<file path="src/rtl/sc_regfrogpoint.sv">
// Frog position register bank: row index plus one-hot column, flattened matrix output,
// and a small PLAY/GOAL/RESPAWN machine that scores a point when the frog reaches the top row.
module sc_regfrogpoint #(
  parameter int ROWS      = 8,
  parameter int COLS      = 8,
  parameter int START_COL = 3,
  parameter int GOAL_HOLD = 25000000
) (
  input  logic                 SC_REGFROGPOINT_CLOCK_50,
  input  logic                 SC_REGFROGPOINT_RESET_InHigh,
  input  logic                 SC_REGFROGPOINT_load0_InLow,
  input  logic                 SC_REGFROGPOINT_load1_InLow,
  input  logic [1:0]           SC_REGFROGPOINT_shiftselection_In,
  input  logic                 SC_REGFROGPOINT_kill_InLow,
  output logic [ROWS*COLS-1:0] SC_REGFROGPOINT_matrix_Out,
  output logic                 SC_REGFROGPOINT_firstreg_OutLow,
  output logic                 SC_REGFROGPOINT_goal_OutHigh,
  output logic [3:0]           SC_REGFROGPOINT_score_Out
);

  localparam int RW = (ROWS > 1) ? $clog2(ROWS) : 1;
  localparam int CW = $clog2(GOAL_HOLD + 1);

  localparam logic [COLS-1:0] START_ONEHOT = COLS'(1) << START_COL;
  localparam logic [RW-1:0]   ROW_ONE      = RW'(1);
  localparam logic [RW-1:0]   ROW_TOP      = RW'(ROWS - 1);
  localparam logic [RW-1:0]   ROW_PRE_TOP  = RW'(ROWS - 2);
  localparam logic [CW-1:0]   CNT_ONE      = CW'(1);
  localparam logic [CW-1:0]   HOLD_LAST    = CW'(GOAL_HOLD - 1);

  typedef enum logic [1:0] {
    S_PLAY    = 2'b00,
    S_GOAL    = 2'b01,
    S_RESPAWN = 2'b10
  } state_t;

  state_t          r_state;
  logic [RW-1:0]   r_row;
  logic [COLS-1:0] r_col;
  logic [CW-1:0]   r_cnt;
  logic [3:0]      r_score;
  logic            r_goal;
  logic [ROWS*COLS-1:0] w_matrix;

  // NOTE: state registers use non-blocking assignments so every register samples pre-edge values.
  always_ff @(posedge SC_REGFROGPOINT_CLOCK_50) begin
    if (SC_REGFROGPOINT_RESET_InHigh) begin
      r_state <= S_PLAY;
      r_row   <= '0;
      r_col   <= START_ONEHOT;
      r_cnt   <= '0;
      r_score <= '0;
      r_goal  <= 1'b0;
    end else begin
      r_goal <= 1'b0;
      case (r_state)
        S_PLAY: begin
          // At most one action per cycle: kill, then up, then down, then shift.
          if (!SC_REGFROGPOINT_kill_InLow) begin
            r_row <= '0;
            r_col <= START_ONEHOT;
          end else if (!SC_REGFROGPOINT_load1_InLow) begin
            if (r_row != ROW_TOP) begin
              r_row <= r_row + ROW_ONE;
              if (r_row == ROW_PRE_TOP) begin
                r_state <= S_GOAL;
                r_goal  <= 1'b1;
                r_score <= r_score + 4'd1;
                r_cnt   <= '0;
              end
            end
          end else if (!SC_REGFROGPOINT_load0_InLow) begin
            if (r_row != '0) r_row <= r_row - ROW_ONE;
          end else begin
            case (SC_REGFROGPOINT_shiftselection_In)
              2'b01:   if (!r_col[COLS-1]) r_col <= r_col << 1;
              2'b10:   if (!r_col[0])      r_col <= r_col >> 1;
              default: ;
            endcase
          end
        end
        S_GOAL: begin
          r_cnt <= r_cnt + CNT_ONE;
          if (r_cnt == HOLD_LAST) r_state <= S_RESPAWN;
        end
        S_RESPAWN: begin
          r_row   <= '0;
          r_col   <= START_ONEHOT;
          r_cnt   <= '0;
          r_state <= S_PLAY;
        end
        default: r_state <= S_RESPAWN;
      endcase
    end
  end

  // NOTE: the matrix gets a full default before the loop so no bit can infer a latch.
  always_comb begin
    w_matrix = '0;
    for (int i = 0; i < ROWS; i++) begin
      if (r_row == RW'(i)) w_matrix[i*COLS +: COLS] = r_col;
    end
  end

  assign SC_REGFROGPOINT_matrix_Out      = w_matrix;
  assign SC_REGFROGPOINT_firstreg_OutLow = (r_row != '0);
  assign SC_REGFROGPOINT_goal_OutHigh    = r_goal;
  assign SC_REGFROGPOINT_score_Out       = r_score;

endmodule

</file>
<file path="config.mk">
export PLATFORM = ihp-sg13g2
export DESIGN_NAME = sc_regfrogpoint
export DESIGN_NICKNAME = d
export VERILOG_FILES = /design/src/rtl/sc_regfrogpoint.sv
export SDC_FILE = /design/constraint.sdc
export NUM_CORES = 1
export LEC_CHECK = 0
export BUFFER_PORTS_ARGS = -buffer_cell sg13g2_buf_4
export CAP_MARGIN = 20
export CORE_MARGIN = 20
export CORE_UTILIZATION = 45
export DETAILED_ROUTE_END_ITERATION = 7
export PLACE_DENSITY = 0.71
export SLEW_MARGIN = 20
export SYNTH_ARGS = -nofsm -noshare
export SYNTH_HDL_FRONTEND = slang
export SYNTH_SLANG_ARGS = --single-unit
export TNS_END_PERCENT = 20
</file>
<file path="constraint.sdc">
create_clock -name SC_REGFROGPOINT_CLOCK_50 -period 1.5 [get_ports SC_REGFROGPOINT_CLOCK_50]
set_clock_uncertainty 0.2 [all_clocks]
set_input_delay 0.45 -clock SC_REGFROGPOINT_CLOCK_50 [delete_from_list [all_inputs] [get_ports SC_REGFROGPOINT_CLOCK_50]]
set_output_delay 0.45 -clock SC_REGFROGPOINT_CLOCK_50 [all_outputs]
set_load 0.01 [all_outputs]
</file>
# After elaboration in Yosys (flattened, before gate mapping)
# Cells that the tools add are included.
[word_totals]
latchBits = 0
reg_bits = 43
rom_bits = 0
output_inout_bits = 70
in_bits = 7
ramBits = 0
n_memories = 0
[classes]
eq_ne = 26
n_reduce_logical = 13
div = 0
mul = 0
bitwise_logic = 4
magnitude_cmp = 0
mux = 33
addsub = 4
n_shift = 0
[op_table]
columns = ["cell", "count"]
rows = [
  ["8-bit 2-to-1 mux", 13],
  ["25-bit 2-to-1 mux", 4],
  ["25-bit case mux with 3 select lines", 1],
  ["8-bit case mux with 2 select lines", 2],
  ["25-bit by 1-bit adder with 25-bit output (second input constant)", 1],
  ["25-bit == test (second input constant)", 1],
  ["5-bit AND reduction", 5],
  ["4-bit inequality test (second input constant)", 6],
  ["3-bit 2-to-1 mux", 5],
  ["3-bit == test (second input constant)", 4],
  ["2-bit 2-to-1 mux", 5],
  ["2-bit inequality test (second input constant)", 5],
  ["3-bit inequality test (second input constant)", 3],
  ["3-bit by 2-bit == test with 1-bit output (second input constant)", 2],
  ["2-bit case mux with 3 select lines", 1],
  ["3-bit case mux with 2 select lines", 1],
  ["6-bit AND reduction", 1],
  ["3-bit nonzero test", 2],
  ["5-bit OR reduction", 1],
  ["4-bit by 1-bit adder with 4-bit output (second input constant)", 1],
  ["2-bit by 1-bit == test with 1-bit output (second input constant)", 2],
  ["2-bit == test (second input constant)", 2],
  ["1-bit inverter", 4],
  ["4-bit AND reduction", 1],
  ["other kinds (7)", 7],
]

# Depth between registers and ports, before layout
# Gate-level depths: netlist (run 1).
[logic_depth]
ltp_word = 6
depth_mapped = 7
depth_no_buf = 5

# Worst setup path after synthesis (run 1)
# Ideal clock, no wire load.
[synth_timing]
path_kind = "in2reg"
start = "in SC_REGFROGPOINT_kill_InLow"
end = "reg r_score[3], in the netlist SC_REGFROGPOINT_score_Out[3]"
t_arrival_ps = 1266
path_stages = 5
required_ps = 1178
setup_slack_ps = -88
setup_ps = 122
path_cell_list = "nand2b_1 nor4_1 nand4_1 xor2_1 nor2_1"
[synth_between]
elab_chain_len = 1
[synth_rtl]
columns = ["element", "line", "rtl"]
rows = [
  ["start: declaration", "14", "input logic SC_REGFROGPOINT_kill_InLow,"],
  ["5-bit AND reduction (no line)", "--", ""],
  ["end signal: assignment", "68", "r_score <= r_score + 4'd1;"],
  ["end: declaration", "41", "logic [3:0] r_score;"],
]
# Every way passes these cells.
# A chain may end at the register's enable or synchronous reset.

# Final worst setup path (run 1)
[layout_timing]
start = "reg r_row[1]"
end = "out SC_REGFROGPOINT_matrix_Out[20]"
[layout_between]
elab_chain_len = 2
[layout_rtl]
columns = ["element", "line", "rtl"]
rows = [
  ["start: declaration", "38", "logic [RW-1:0] r_row;"],
  ["start signal: assignment", "64", "r_row <= r_row + ROW_ONE;"],
  ["start signal: assignment", "73", "if (r_row != '0) r_row <= r_row - ROW_ONE;"],
  ["3-bit by 2-bit == test with 1-bit output", "101", "if (r_row == RW'(i)) w_matrix[i*COLS +: COLS] = r_col;"],
  ["8-bit 2-to-1 mux", "101", ""],
  ["end: declaration", "15", "output logic [ROWS*COLS-1:0] SC_REGFROGPOINT_matrix_Out,"],
]
# Every way passes these cells.

==> flow_metrics.env, run 1 <==
export IMPL_cts_buffers=9
export IMPL_cp_max_fo=8
export IMPL_synth_area_sq_mm=0.00531
export IMPL_startpoint_type="register"
export IMPL_wl_metal4_um=604
export IMPL_drt_metal2_wl_mm=6.92
export IMPL_die_area_sq_mm=0.0221
export IMPL_ant_nets=0
export IMPL_final_period_utilization_pct=110
export IMPL_firstDrtPassIters=4
export IMPL_finalSetupViolCount=64
export IMPL_place_gp_congestion=0.569
export IMPL_tap_cells=0
export IMPL_ctsHoldBuffers=0
export IMPL_required_ns=0.85
export IMPL_worst_slack_ns=-0.146
export IMPL_synth_most_common_cell="and2_1"
export IMPL_grt_ovfl_total=0
export IMPL_antenna_found_initial=0
export IMPL_min_path_cells=2
export IMPL_ys_top_cells_by_area="dfrbpq_1 40%, and2_1 11%, o21ai_1 6.7%, nor2_1 4.9%, a21oi_1 4.6%"
export IMPL_grt_pass1_vias=3219
export IMPL_worst_pin_slew_ns=0.293
export IMPL_numClockSinks=43
export IMPL_end_kind="output pin"
export IMPL_diodes=0
export IMPL_wl_mm=13.8
export IMPL_wire_per_inst_um=23.1
export IMPL_crit_start="r_row[1]"
export IMPL_vias_per_cell=5.69
export IMPL_hold_path_class="register to register"
export IMPL_synth_mux_area_share_pct=0
export IMPL_finalNetCount=602
export IMPL_core_sq_mm=0.0114
export IMPL_max_freq_mhz=607
export IMPL_ys_seq_elements=43
export IMPL_grt_pass1_wl_mm=21.1
export IMPL_ys_flop_type="dfrbpq_1"
export IMPL_hpwl_mm=11.1
export IMPL_status="complete, but fails checks"
export IMPL_vias=3405
export IMPL_rr_worst_depth=9
export IMPL_clkSlewWorstSetupHoldPaths_ns=0.05
export IMPL_netlist_instances=391
export IMPL_yosysSeqAreaShare_pct=39.7
export IMPL_yosysWarnings=1
export IMPL_critPathArrivalTime_ns=1.00
export IMPL_synth_comb_area_leader="simple AND/OR/NAND/NOR gates"
export IMPL_ios=77
export IMPL_rsz0062_at_grt="true"
export IMPL_crit_end="SC_REGFROGPOINT_matrix_Out[20]"
export IMPL_synth_top_area_share_pct=39.7
export IMPL_die_x_um=149
export IMPL_grt_usage_pct=8.38
export IMPL_fin_tns_setup_ns=-6.03
export IMPL_layout_drive_gt1_share_pct=23.9
export IMPL_layout_cells_non_filler=598
export IMPL_synth_top_cell_by_area="dfrbpq_1"
export IMPL_r2r_setup_slack_ns=0
export IMPL_clock_latency_ns=0.23
export IMPL_cts_root_buf="buf_4"
export IMPL_fin_crit_ns=1.65
export IMPL_die_height_um=149
export IMPL_finalMaxSlewViolations=0
export IMPL_cts_tree="done"
export IMPL_synthSimpleGateAreaFrac_pct=37.8
export IMPL_ir_drop_uv=5750
export IMPL_cts_htree_levels=3
export IMPL_dp_cells=577
export IMPL_area_growth_pct=48.4
export IMPL_synth_compound_area_share_pct=15.0
export IMPL_start_util_pct=46.4
export IMPL_route_metal3_wl_mm=6.28
export IMPL_rows=28
export IMPL_synth_avg_cell_area_sq_um=13.6
export IMPL_synth_xor_area_share_pct=2.73
export IMPL_cellPowerDensity_mw_per_mm2=291
export IMPL_io_buffers=76
export IMPL_drv_fanout=0
export IMPL_p_leak_uw=0.270
export IMPL_hold_viol=0
export IMPL_r2r_start="r_row[2]"
export IMPL_synth_common_cells="63 x and2_1, 43 x dfrbpq_1, 39 x o21ai_1, 36 x nor2_1, 27 x a21oi_1"
export IMPL_maxCapViolCount=0
export IMPL_r2r_end="r_cnt[18]"
export IMPL_grt_max_degree=9
export IMPL_route_detailed_drc=0
export IMPL_drt_iter0_drc=226
export IMPL_slew_headroom_pct=88.3
export IMPL_ys_types=30
export IMPL_cts_buffer_depth=2
export IMPL_violations="negative setup slack"
export IMPL_criticalPathCategory="register to output pin"
## layout make-up
type                    count  area [sq um]
clock buffers               9           131
clock inverters             5          27.2
fillers                   625          3550
inverters                  19           107
multi-input cells         310          3060
flip-flops and latches     43          2110
tie cells                  43           312
repair buffers            169          2130
## timing repair
item / CTS / global route
gates resized for setup: 25 / 37
pin swaps: 6 / 17
setup buffers: 5 / 4
setup endpoints to repair: 64 / 81
## layout by cell type, fill, tap and decap left out, drive strengths merged
| cell | Yosys | routed |
|---|---|---|
| a21o | 8 | 8 |
| a21oi | 27 | 27 |
| a221oi | 3 | 3 |
| a22oi | 5 | 5 |
| and2 | 63 | 63 |
| and3 | 1 | 1 |
| and4 | 3 | 3 |
| buf | 18 | 178 |
| dfrbpq | 43 | 43 |
| inv | 19 | 24 |
| nand2 | 18 | 18 |
| nand2b | 15 | 15 |
| nand3 | 20 | 20 |
| nand3b | 3 | 3 |
| nand4 | 12 | 12 |
| nor2 | 36 | 36 |
| nor2b | 10 | 10 |
| nor3 | 19 | 19 |
| nor4 | 8 | 8 |
| o21ai | 39 | 39 |
| or3 | 7 | 7 |
| or4 | 3 | 3 |
| tiehi | 1 | 43 |
| xnor2 | 5 | 5 |
| xor2 | 5 | 5 |
## cell families (layout without fill, tap and decap cells)
kind of cell           count (synthesis)  after routing
AND/OR/NAND/NOR                      218            218
AO/OA/AOI/OAI                         82             82
flip-flops                            43             43
buffers and inverters                 37            202
XOR/XNOR                              10             10
other                                  1             43
## per-stage QoR
step                power (uW)  instance area (sq um)  utilization [%]  hold slack (ns)  worst slack (ns)
global placement          1780                   7320             64.1            0.103           -0.0987
finish                    2300                   7880             68.9            0.128            -0.146
global route              2370                   7880             68.9            0.155            -0.211
floorplan                 1690                   5630                -           0.0845           0.00776
detailed placement        1790                   7320             64.1            0.114            -0.118
CTS                       2300                   7640             66.8            0.126            -0.132
## metal layers
| layer | up-vias | share of wire (%) | global-route usage [%] |
|---|---|---|---|
| Metal3 | 87 | 45 | 13.2 |
| Metal1 | 1753 | - | - |
| Metal5 | - | 0.20 | 0 |
| Metal4 | 2 | 4.4 | 0 |
| Metal2 | 1563 | 50 | 21.3 |
## flip-flops by register name, indices dropped and copies added, names as in the netlist
signal and count:
SC_REGFROGPOINT_goal_OutHigh 1, r_row 3, r_cnt 25, r_col 8
SC_REGFROGPOINT_score_Out 4, r_state 2
## power by group
group / internal [uW] / switching (uW) / total [uW]
clock network: 231 / 272 / 503
logic: 105 / 123 / 228
registers: 1560 / 8.57 / 1560
total: 1890 / 403 / 2300
## worst min path at each step
stage	from	to	slack (ns)
6_report	r_cnt[17]	r_cnt[17]	0.13
2_1_floorplan	r_cnt[23]	r_cnt[23]	0.08
3_3_place_gp	r_cnt[17]	r_cnt[17]	0.10
4_1_cts	r_cnt[17]	r_cnt[17]	0.13
5_1_grt	SC_REGFROGPOINT_score_Out[3]	SC_REGFROGPOINT_score_Out[3]	0.16
3_5_place_dp	r_cnt[17]	r_cnt[17]	0.11
## worst max-delay path: stages (launching register included)
cell	delay, ns
dfrbpq_2	0.23
buf_2	0.10
nand2_2	0.07
nor2_2	0.14
and2_1	0.13
buf_4	0.10
Note: power is estimated with default switching activity, not from simulation.
==> run 2: changes to the inputs <==
--- a/config.mk
+++ b/config.mk
@@ -7,10 +7,12 @@
 export LEC_CHECK = 0
 export BUFFER_PORTS_ARGS = -buffer_cell sg13g2_buf_4
 export CAP_MARGIN = 20
+export CELL_PAD_IN_SITES_DETAIL_PLACEMENT = 1
+export CELL_PAD_IN_SITES_GLOBAL_PLACEMENT = 2
 export CORE_MARGIN = 20
-export CORE_UTILIZATION = 45
+export CORE_UTILIZATION = 30
 export DETAILED_ROUTE_END_ITERATION = 7
-export PLACE_DENSITY = 0.71
+export PLACE_DENSITY_LB_ADDON = 0.1
 export SLEW_MARGIN = 20
 export SYNTH_ARGS = -nofsm -noshare
 export SYNTH_HDL_FRONTEND = slang
==> flow_metrics.env, run 2 (synthesis results as in run 1) <==
export IMPL_wl_mm=16.0
export IMPL_path_delay_family="buffers and inverters"
export IMPL_vias_per_cell=5.57
export IMPL_grt_pass1_wl_mm=24.6
export IMPL_core_sq_mm=0.0170
export IMPL_hpwl_mm=12.7
export IMPL_holdWs_ns=0.127
export IMPL_max_freq_mhz=602
export IMPL_placed_area_sq_mm=0.00748
export IMPL_worst_slack_ns=-0.161
export IMPL_hold_viol=0
export IMPL_ir_drop_uv=3160
export IMPL_grt_usage_pct=7.12
export IMPL_die_x_um=173
export IMPL_largest_register_ffs=25
export IMPL_drv_fanout=0
export IMPL_start_util_pct=31.2
export IMPL_cellPowerDensity_mw_per_mm2=284
export IMPL_required_ns=0.85
export IMPL_largest_register="r_cnt"
export IMPL_grt_ovfl_total=0
export IMPL_violations="negative setup slack"
export IMPL_status="complete, but fails checks"
export IMPL_die_area_sq_mm=0.0299
export IMPL_fin_crit_ns=1.66
export IMPL_critPathMaxStageDelay_ns=0.23
export IMPL_ctsHoldBuffers=0
export IMPL_diodes=0
export IMPL_startpoint_type="register"
export IMPL_cts_buffer_depth=2
export IMPL_final_period_utilization_pct=111
export IMPL_vias=3421
export IMPL_wire_per_inst_um=26.1
export IMPL_ios=77
export IMPL_fin_area_sq_mm=0.00820
export IMPL_finalMaxSlewViolations=0
export IMPL_rsz0062_at_grt="true"
export IMPL_end_kind="output pin"
export IMPL_place_gp_congestion=0.595
export IMPL_critical_path_buf_inv_count=3
export IMPL_ant_nets=0
export IMPL_cts_tree="done"
export IMPL_grt_max_degree=9
export IMPL_die_height_um=173
export IMPL_dp_slack_ns=-0.175
export IMPL_mostFrequentLayoutCells="68 x buf_1, 66 x buf_4, 60 x and2_1"
export IMPL_hold_path_class="register to register"
export IMPL_firstDrtPassIters=4
export IMPL_route_detailed_drc=0
export IMPL_clkSlewWorstSetupHoldPaths_ns=0.04
export IMPL_cts_htree_levels=3
export IMPL_criticalPathCategory="register to output pin"
export IMPL_critPathArrivalTime_ns=1.01
export IMPL_numClockSinks=43
export IMPL_tap_cells=0
export IMPL_min_path_cells=2
export IMPL_rows=34
export IMPL_finalNetCount=618
export IMPL_maxCapViolCount=0
export IMPL_mostFrequentLayoutCell="buf_1"
export IMPL_cts_root_buf="buf_4"
export IMPL_cp_slowest_cell="dfrbpq_2"
export IMPL_antenna_found_initial=0
export IMPL_p_leak_uw=0.557
export IMPL_worst_pin_slew_ns=0.304
export IMPL_rr_worst_depth=9
export IMPL_slew_headroom_pct=87.9
export IMPL_grt_pass1_vias=3537
export IMPL_io_buffers=76
export IMPL_layout_drive_gt1_share_pct=26.7
export IMPL_finalSetupViolCount=66
export IMPL_cp_max_fo=7
export IMPL_cp_depth=5
export IMPL_cts_buffers=9
export IMPL_drt_iter0_drc=130
export IMPL_area_growth_pct=54.5
export IMPL_crit_path_cell_trace="buf_1, nor3_2, buf_2, and2_1, buf_4"
export IMPL_clock_latency_ns=0.24
## run 2: metrics by stage
stage | TNS (ns) | utilization (%) | total power, uW | std cells
after floorplan | 0 | - | 1690 | 433
after global placement | -3.24 | 43.9 | 1790 | 587
after detailed placement | -3.91 | 43.9 | 1800 | 587
after CTS | -6.87 | 46.5 | 2330 | 606
after global routing | -13.41 | 48.2 | 2430 | 614
final | -6.85 | 48.2 | 2330 | 614
## run 2: timing repair
item                                    in CTS  in global routing
resized for setup                           37                 43
endpoints found under the setup margin      64                 85
setup buffers                                5                  8
pin swaps                                    8                 18
## run 2: path summary, 6_finish.rpt
| kind | slack, ns | endpoint | startpoint |
|---|---|---|---|
| max | -0.16 | SC_REGFROGPOINT_matrix_Out[2] | r_row[2] |
| min | 0.13 | r_col[6] | r_col[6] |
| max reg2reg | -0.02 | r_row[1] | r_row[0] |
| min reg2reg | 0.13 | r_col[6] | r_col[6] |
## run 2: worst reg2reg max path: stages (launching register included)
cell and delay [ns]:
dfrbpq_2 0.22, buf_2 0.09, buf_1 0.07, buf_2 0.07
buf_2 0.09, and2_1 0.08, a221oi_1 0.17, nand3_1 0.18
nor3_1 0.13, a21o_1 0.10
## run 2: routing by layer
metal   track usage (%)  vias up  wire length [um]
Metal5                0        -                 0
Metal4                0        0               181
Metal2             17.8     1596              8840
Metal1                -     1787                 -
Metal3             11.4       38              7000
## run 2: layout make-up
class	instances	area, sq um
timing repair buffer	185	2420
fill	1214	8830
sequential	43	2120
inverter	19	112
clock inverter	5	27.2
tie	43	312
clock buffer	9	131
multi-input combinational	310	3080
## run 2: power by group
| part | switching (uW) | total, uW | internal, uW |
|---|---|---|---|
| clock network | 276 | 508 | 231 |
| logic | 134 | 257 | 123 |
| registers | 9.52 | 1570 | 1560 |
| total | 420 | 2330 | 1910 |
==> run 3: changes to the inputs <==
--- a/config.mk
+++ b/config.mk
@@ -5,7 +5,7 @@
 export SDC_FILE = /design/constraint.sdc
 export NUM_CORES = 1
 export LEC_CHECK = 0
-export BUFFER_PORTS_ARGS = -buffer_cell sg13g2_buf_4
+export BUFFER_PORTS_ARGS = -buffer_cell sg13g2_buf_2
 export CAP_MARGIN = 20
 export CELL_PAD_IN_SITES_DETAIL_PLACEMENT = 1
 export CELL_PAD_IN_SITES_GLOBAL_PLACEMENT = 2
==> flow_metrics.env, run 3 (synthesis results as in run 1) <==
export IMPL_global_route_usage_metal4_pct=0.0299
export IMPL_end_kind="output pin"
export IMPL_cts_buffers=9
export IMPL_rows=34
export IMPL_drt_metal2_wl_mm=8.24
export IMPL_grt_use_metal2_pct=17.2
export IMPL_drv_fanout=0
export IMPL_hold_path_class="register to register"
export IMPL_slew_headroom_pct=90.1
export IMPL_p_leak_uw=0.568
export IMPL_fin_tns_setup_ns=-6.48
export IMPL_largest_register_ffs=25
export IMPL_grt_pass1_wl_mm=23.7
export IMPL_ios=77
export IMPL_cp_max_fo=6
export IMPL_tap_cells=0
export IMPL_maxCapViolCount=0
export IMPL_area_growth_pct=41.5
export IMPL_crit_path_cell_trace="buf_2, nand2_2, nor2_2, buf_8, and2_1, buf_2"
export IMPL_path_delay_family="buffers and inverters"
export IMPL_wl_mm=15.1
export IMPL_holdWs_ns=0.129
export IMPL_die_x_um=173
export IMPL_die_area_sq_mm=0.0299
export IMPL_antenna_found_initial=0
export IMPL_required_ns=0.85
export IMPL_crit_end="SC_REGFROGPOINT_matrix_Out[19]"
export IMPL_clkSlewWorstSetupHoldPaths_ns=0.05
export IMPL_critPathMaxStageDelay_ns=0.24
export IMPL_layout_drive_gt1_share_pct=26.4
export IMPL_cp_slowest_cell="dfrbpq_2"
export IMPL_cellPowerDensity_mw_per_mm2=308
export IMPL_start_util_pct=31.2
export IMPL_ant_nets=0
export IMPL_finalNetCount=609
export IMPL_dp_slack_ns=-0.190
export IMPL_hold_viol=0
export IMPL_r2r_start="r_row[2]"
export IMPL_vias=3302
export IMPL_max_freq_mhz=609
export IMPL_grt_max_degree=9
export IMPL_mostFrequentLayoutCells="99 x buf_2, 61 x and2_1, 57 x buf_1"
export IMPL_violations="negative setup slack"
export IMPL_crit_top_cell="buf_2"
export IMPL_io_buffers=76
export IMPL_top_usage_layer="Metal2"
export IMPL_grt_usage_pct=6.84
export IMPL_cts_root_buf="buf_4"
export IMPL_rr_worst_depth=9
export IMPL_rsz0062_at_grt="true"
export IMPL_die_height_um=173
export IMPL_vias_per_cell=5.46
export IMPL_wire_per_inst_um=24.9
export IMPL_min_delay_start="r_cnt[17]"
export IMPL_largest_register="r_cnt"
export IMPL_hpwl_mm=12.1
export IMPL_core_sq_mm=0.0170
export IMPL_crit_start="r_row[1]"
export IMPL_drt_iter0_drc=131
export IMPL_finalSetupViolCount=65
export IMPL_r2r_end="SC_REGFROGPOINT_score_Out[3]"
export IMPL_final_period_utilization_pct=109
export IMPL_grt_pass1_vias=3414
export IMPL_place_gp_congestion=0.599
export IMPL_clock_latency_ns=0.24
export IMPL_firstDrtPassIters=4
export IMPL_r2r_setup_slack_ns=-0.09
export IMPL_critical_path_buf_inv_count=3
export IMPL_cts_buffer_depth=2
export IMPL_diodes=0
export IMPL_cp_depth=6
export IMPL_ir_drop_uv=4410
export IMPL_metal3_usage_pct=10.9
export IMPL_p_total_uw=2310
export IMPL_worst_slack_ns=-0.142
export IMPL_mostFrequentLayoutCell="buf_2"
export IMPL_numClockSinks=43
export IMPL_cts_tree="done"
export IMPL_fin_crit_ns=1.64
export IMPL_wl_metal4_um=62
export IMPL_finalMaxSlewViolations=0
export IMPL_grt_ovfl_total=0
export IMPL_final_core_util_pct=44.1
export IMPL_route_detailed_drc=0
export IMPL_criticalPathCategory="register to output pin"
export IMPL_route_metal3_wl_mm=6.78
export IMPL_worst_pin_slew_ns=0.249
export IMPL_startpoint_type="register"
export IMPL_status="complete, but fails checks"
export IMPL_critPathArrivalTime_ns=0.99
export IMPL_cts_htree_levels=3
[run 3: cell types whose count changed in the layout (fill, tap and decap cells not counted), moves of 3 or more]
cell,delta
buf_2,+77
buf_1,-11
buf_8,-22
buf_4,-53
dfrbpq_1,+3
dfrbpq_2,-3
[run 3: cell type report]
cell class                      instances  area (sq um)
Fill cell                            1295          9510
Multi-Input combinational cell        310          3070
Sequential cell                        43          2110
Timing Repair Buffer                  176          1750
Tie cell                               43           312
Clock buffer                            9           131
Inverter                               19           112
Clock inverter                          5          27.2
[run 3: per-stage QoR]
stage          instance area (sq um)  std cells
2_1_floorplan                   5630        433
3_3_place_gp                    7000        583
3_5_place_dp                    7000        583
4_1_cts                         7370        603
5_1_grt                         7510        605
6_report                        7510        605
[run 3: how the worst min path moves through the flow]
stage	end	slack, ns	cells after the start
4_1_cts	r_cnt[17]	0.13	2
5_1_grt	r_cnt[22]	0.15	1
3_5_place_dp	r_cnt[17]	0.11	2
2_1_floorplan	r_cnt[23]	0.08	1
6_report	r_cnt[17]	0.13	2
3_3_place_gp	r_cnt[23]	0.11	1
[run 3: worst min-delay path, delay by kind of cell, from the launching register on]
family / cells / cell delay (ns)
flops: 1 / 0.20
compound gates: 2 / 0.10
[run 3: report_power, final]
| part | internal (uW) | switching [uW] |
|---|---|---|
| Sequential | 1560 | 9.75 |
| Clock | 231 | 279 |
| Combinational | 106 | 129 |
| Total | 1890 | 418 |
[run 3: what timing repair did]
| action | 4_1_cts | 5_1_grt |
|---|---|---|
| hold buffers | 0 | 0 |
| pin swaps | 13 | 10 |
| setup endpoints to repair | 68 | 96 |
| setup buffers | 6 | 2 |
| resized for setup | 32 | 25 |
[run 3: metal layers]
| layer | vias up | part of all wire (%) |
|---|---|---|
| Metal1 | 1770 | - |
| Metal2 | 1511 | 55 |
| Metal3 | 21 | 45 |
| Metal4 | 0 | 0.41 |
| Metal5 | - | 0 |
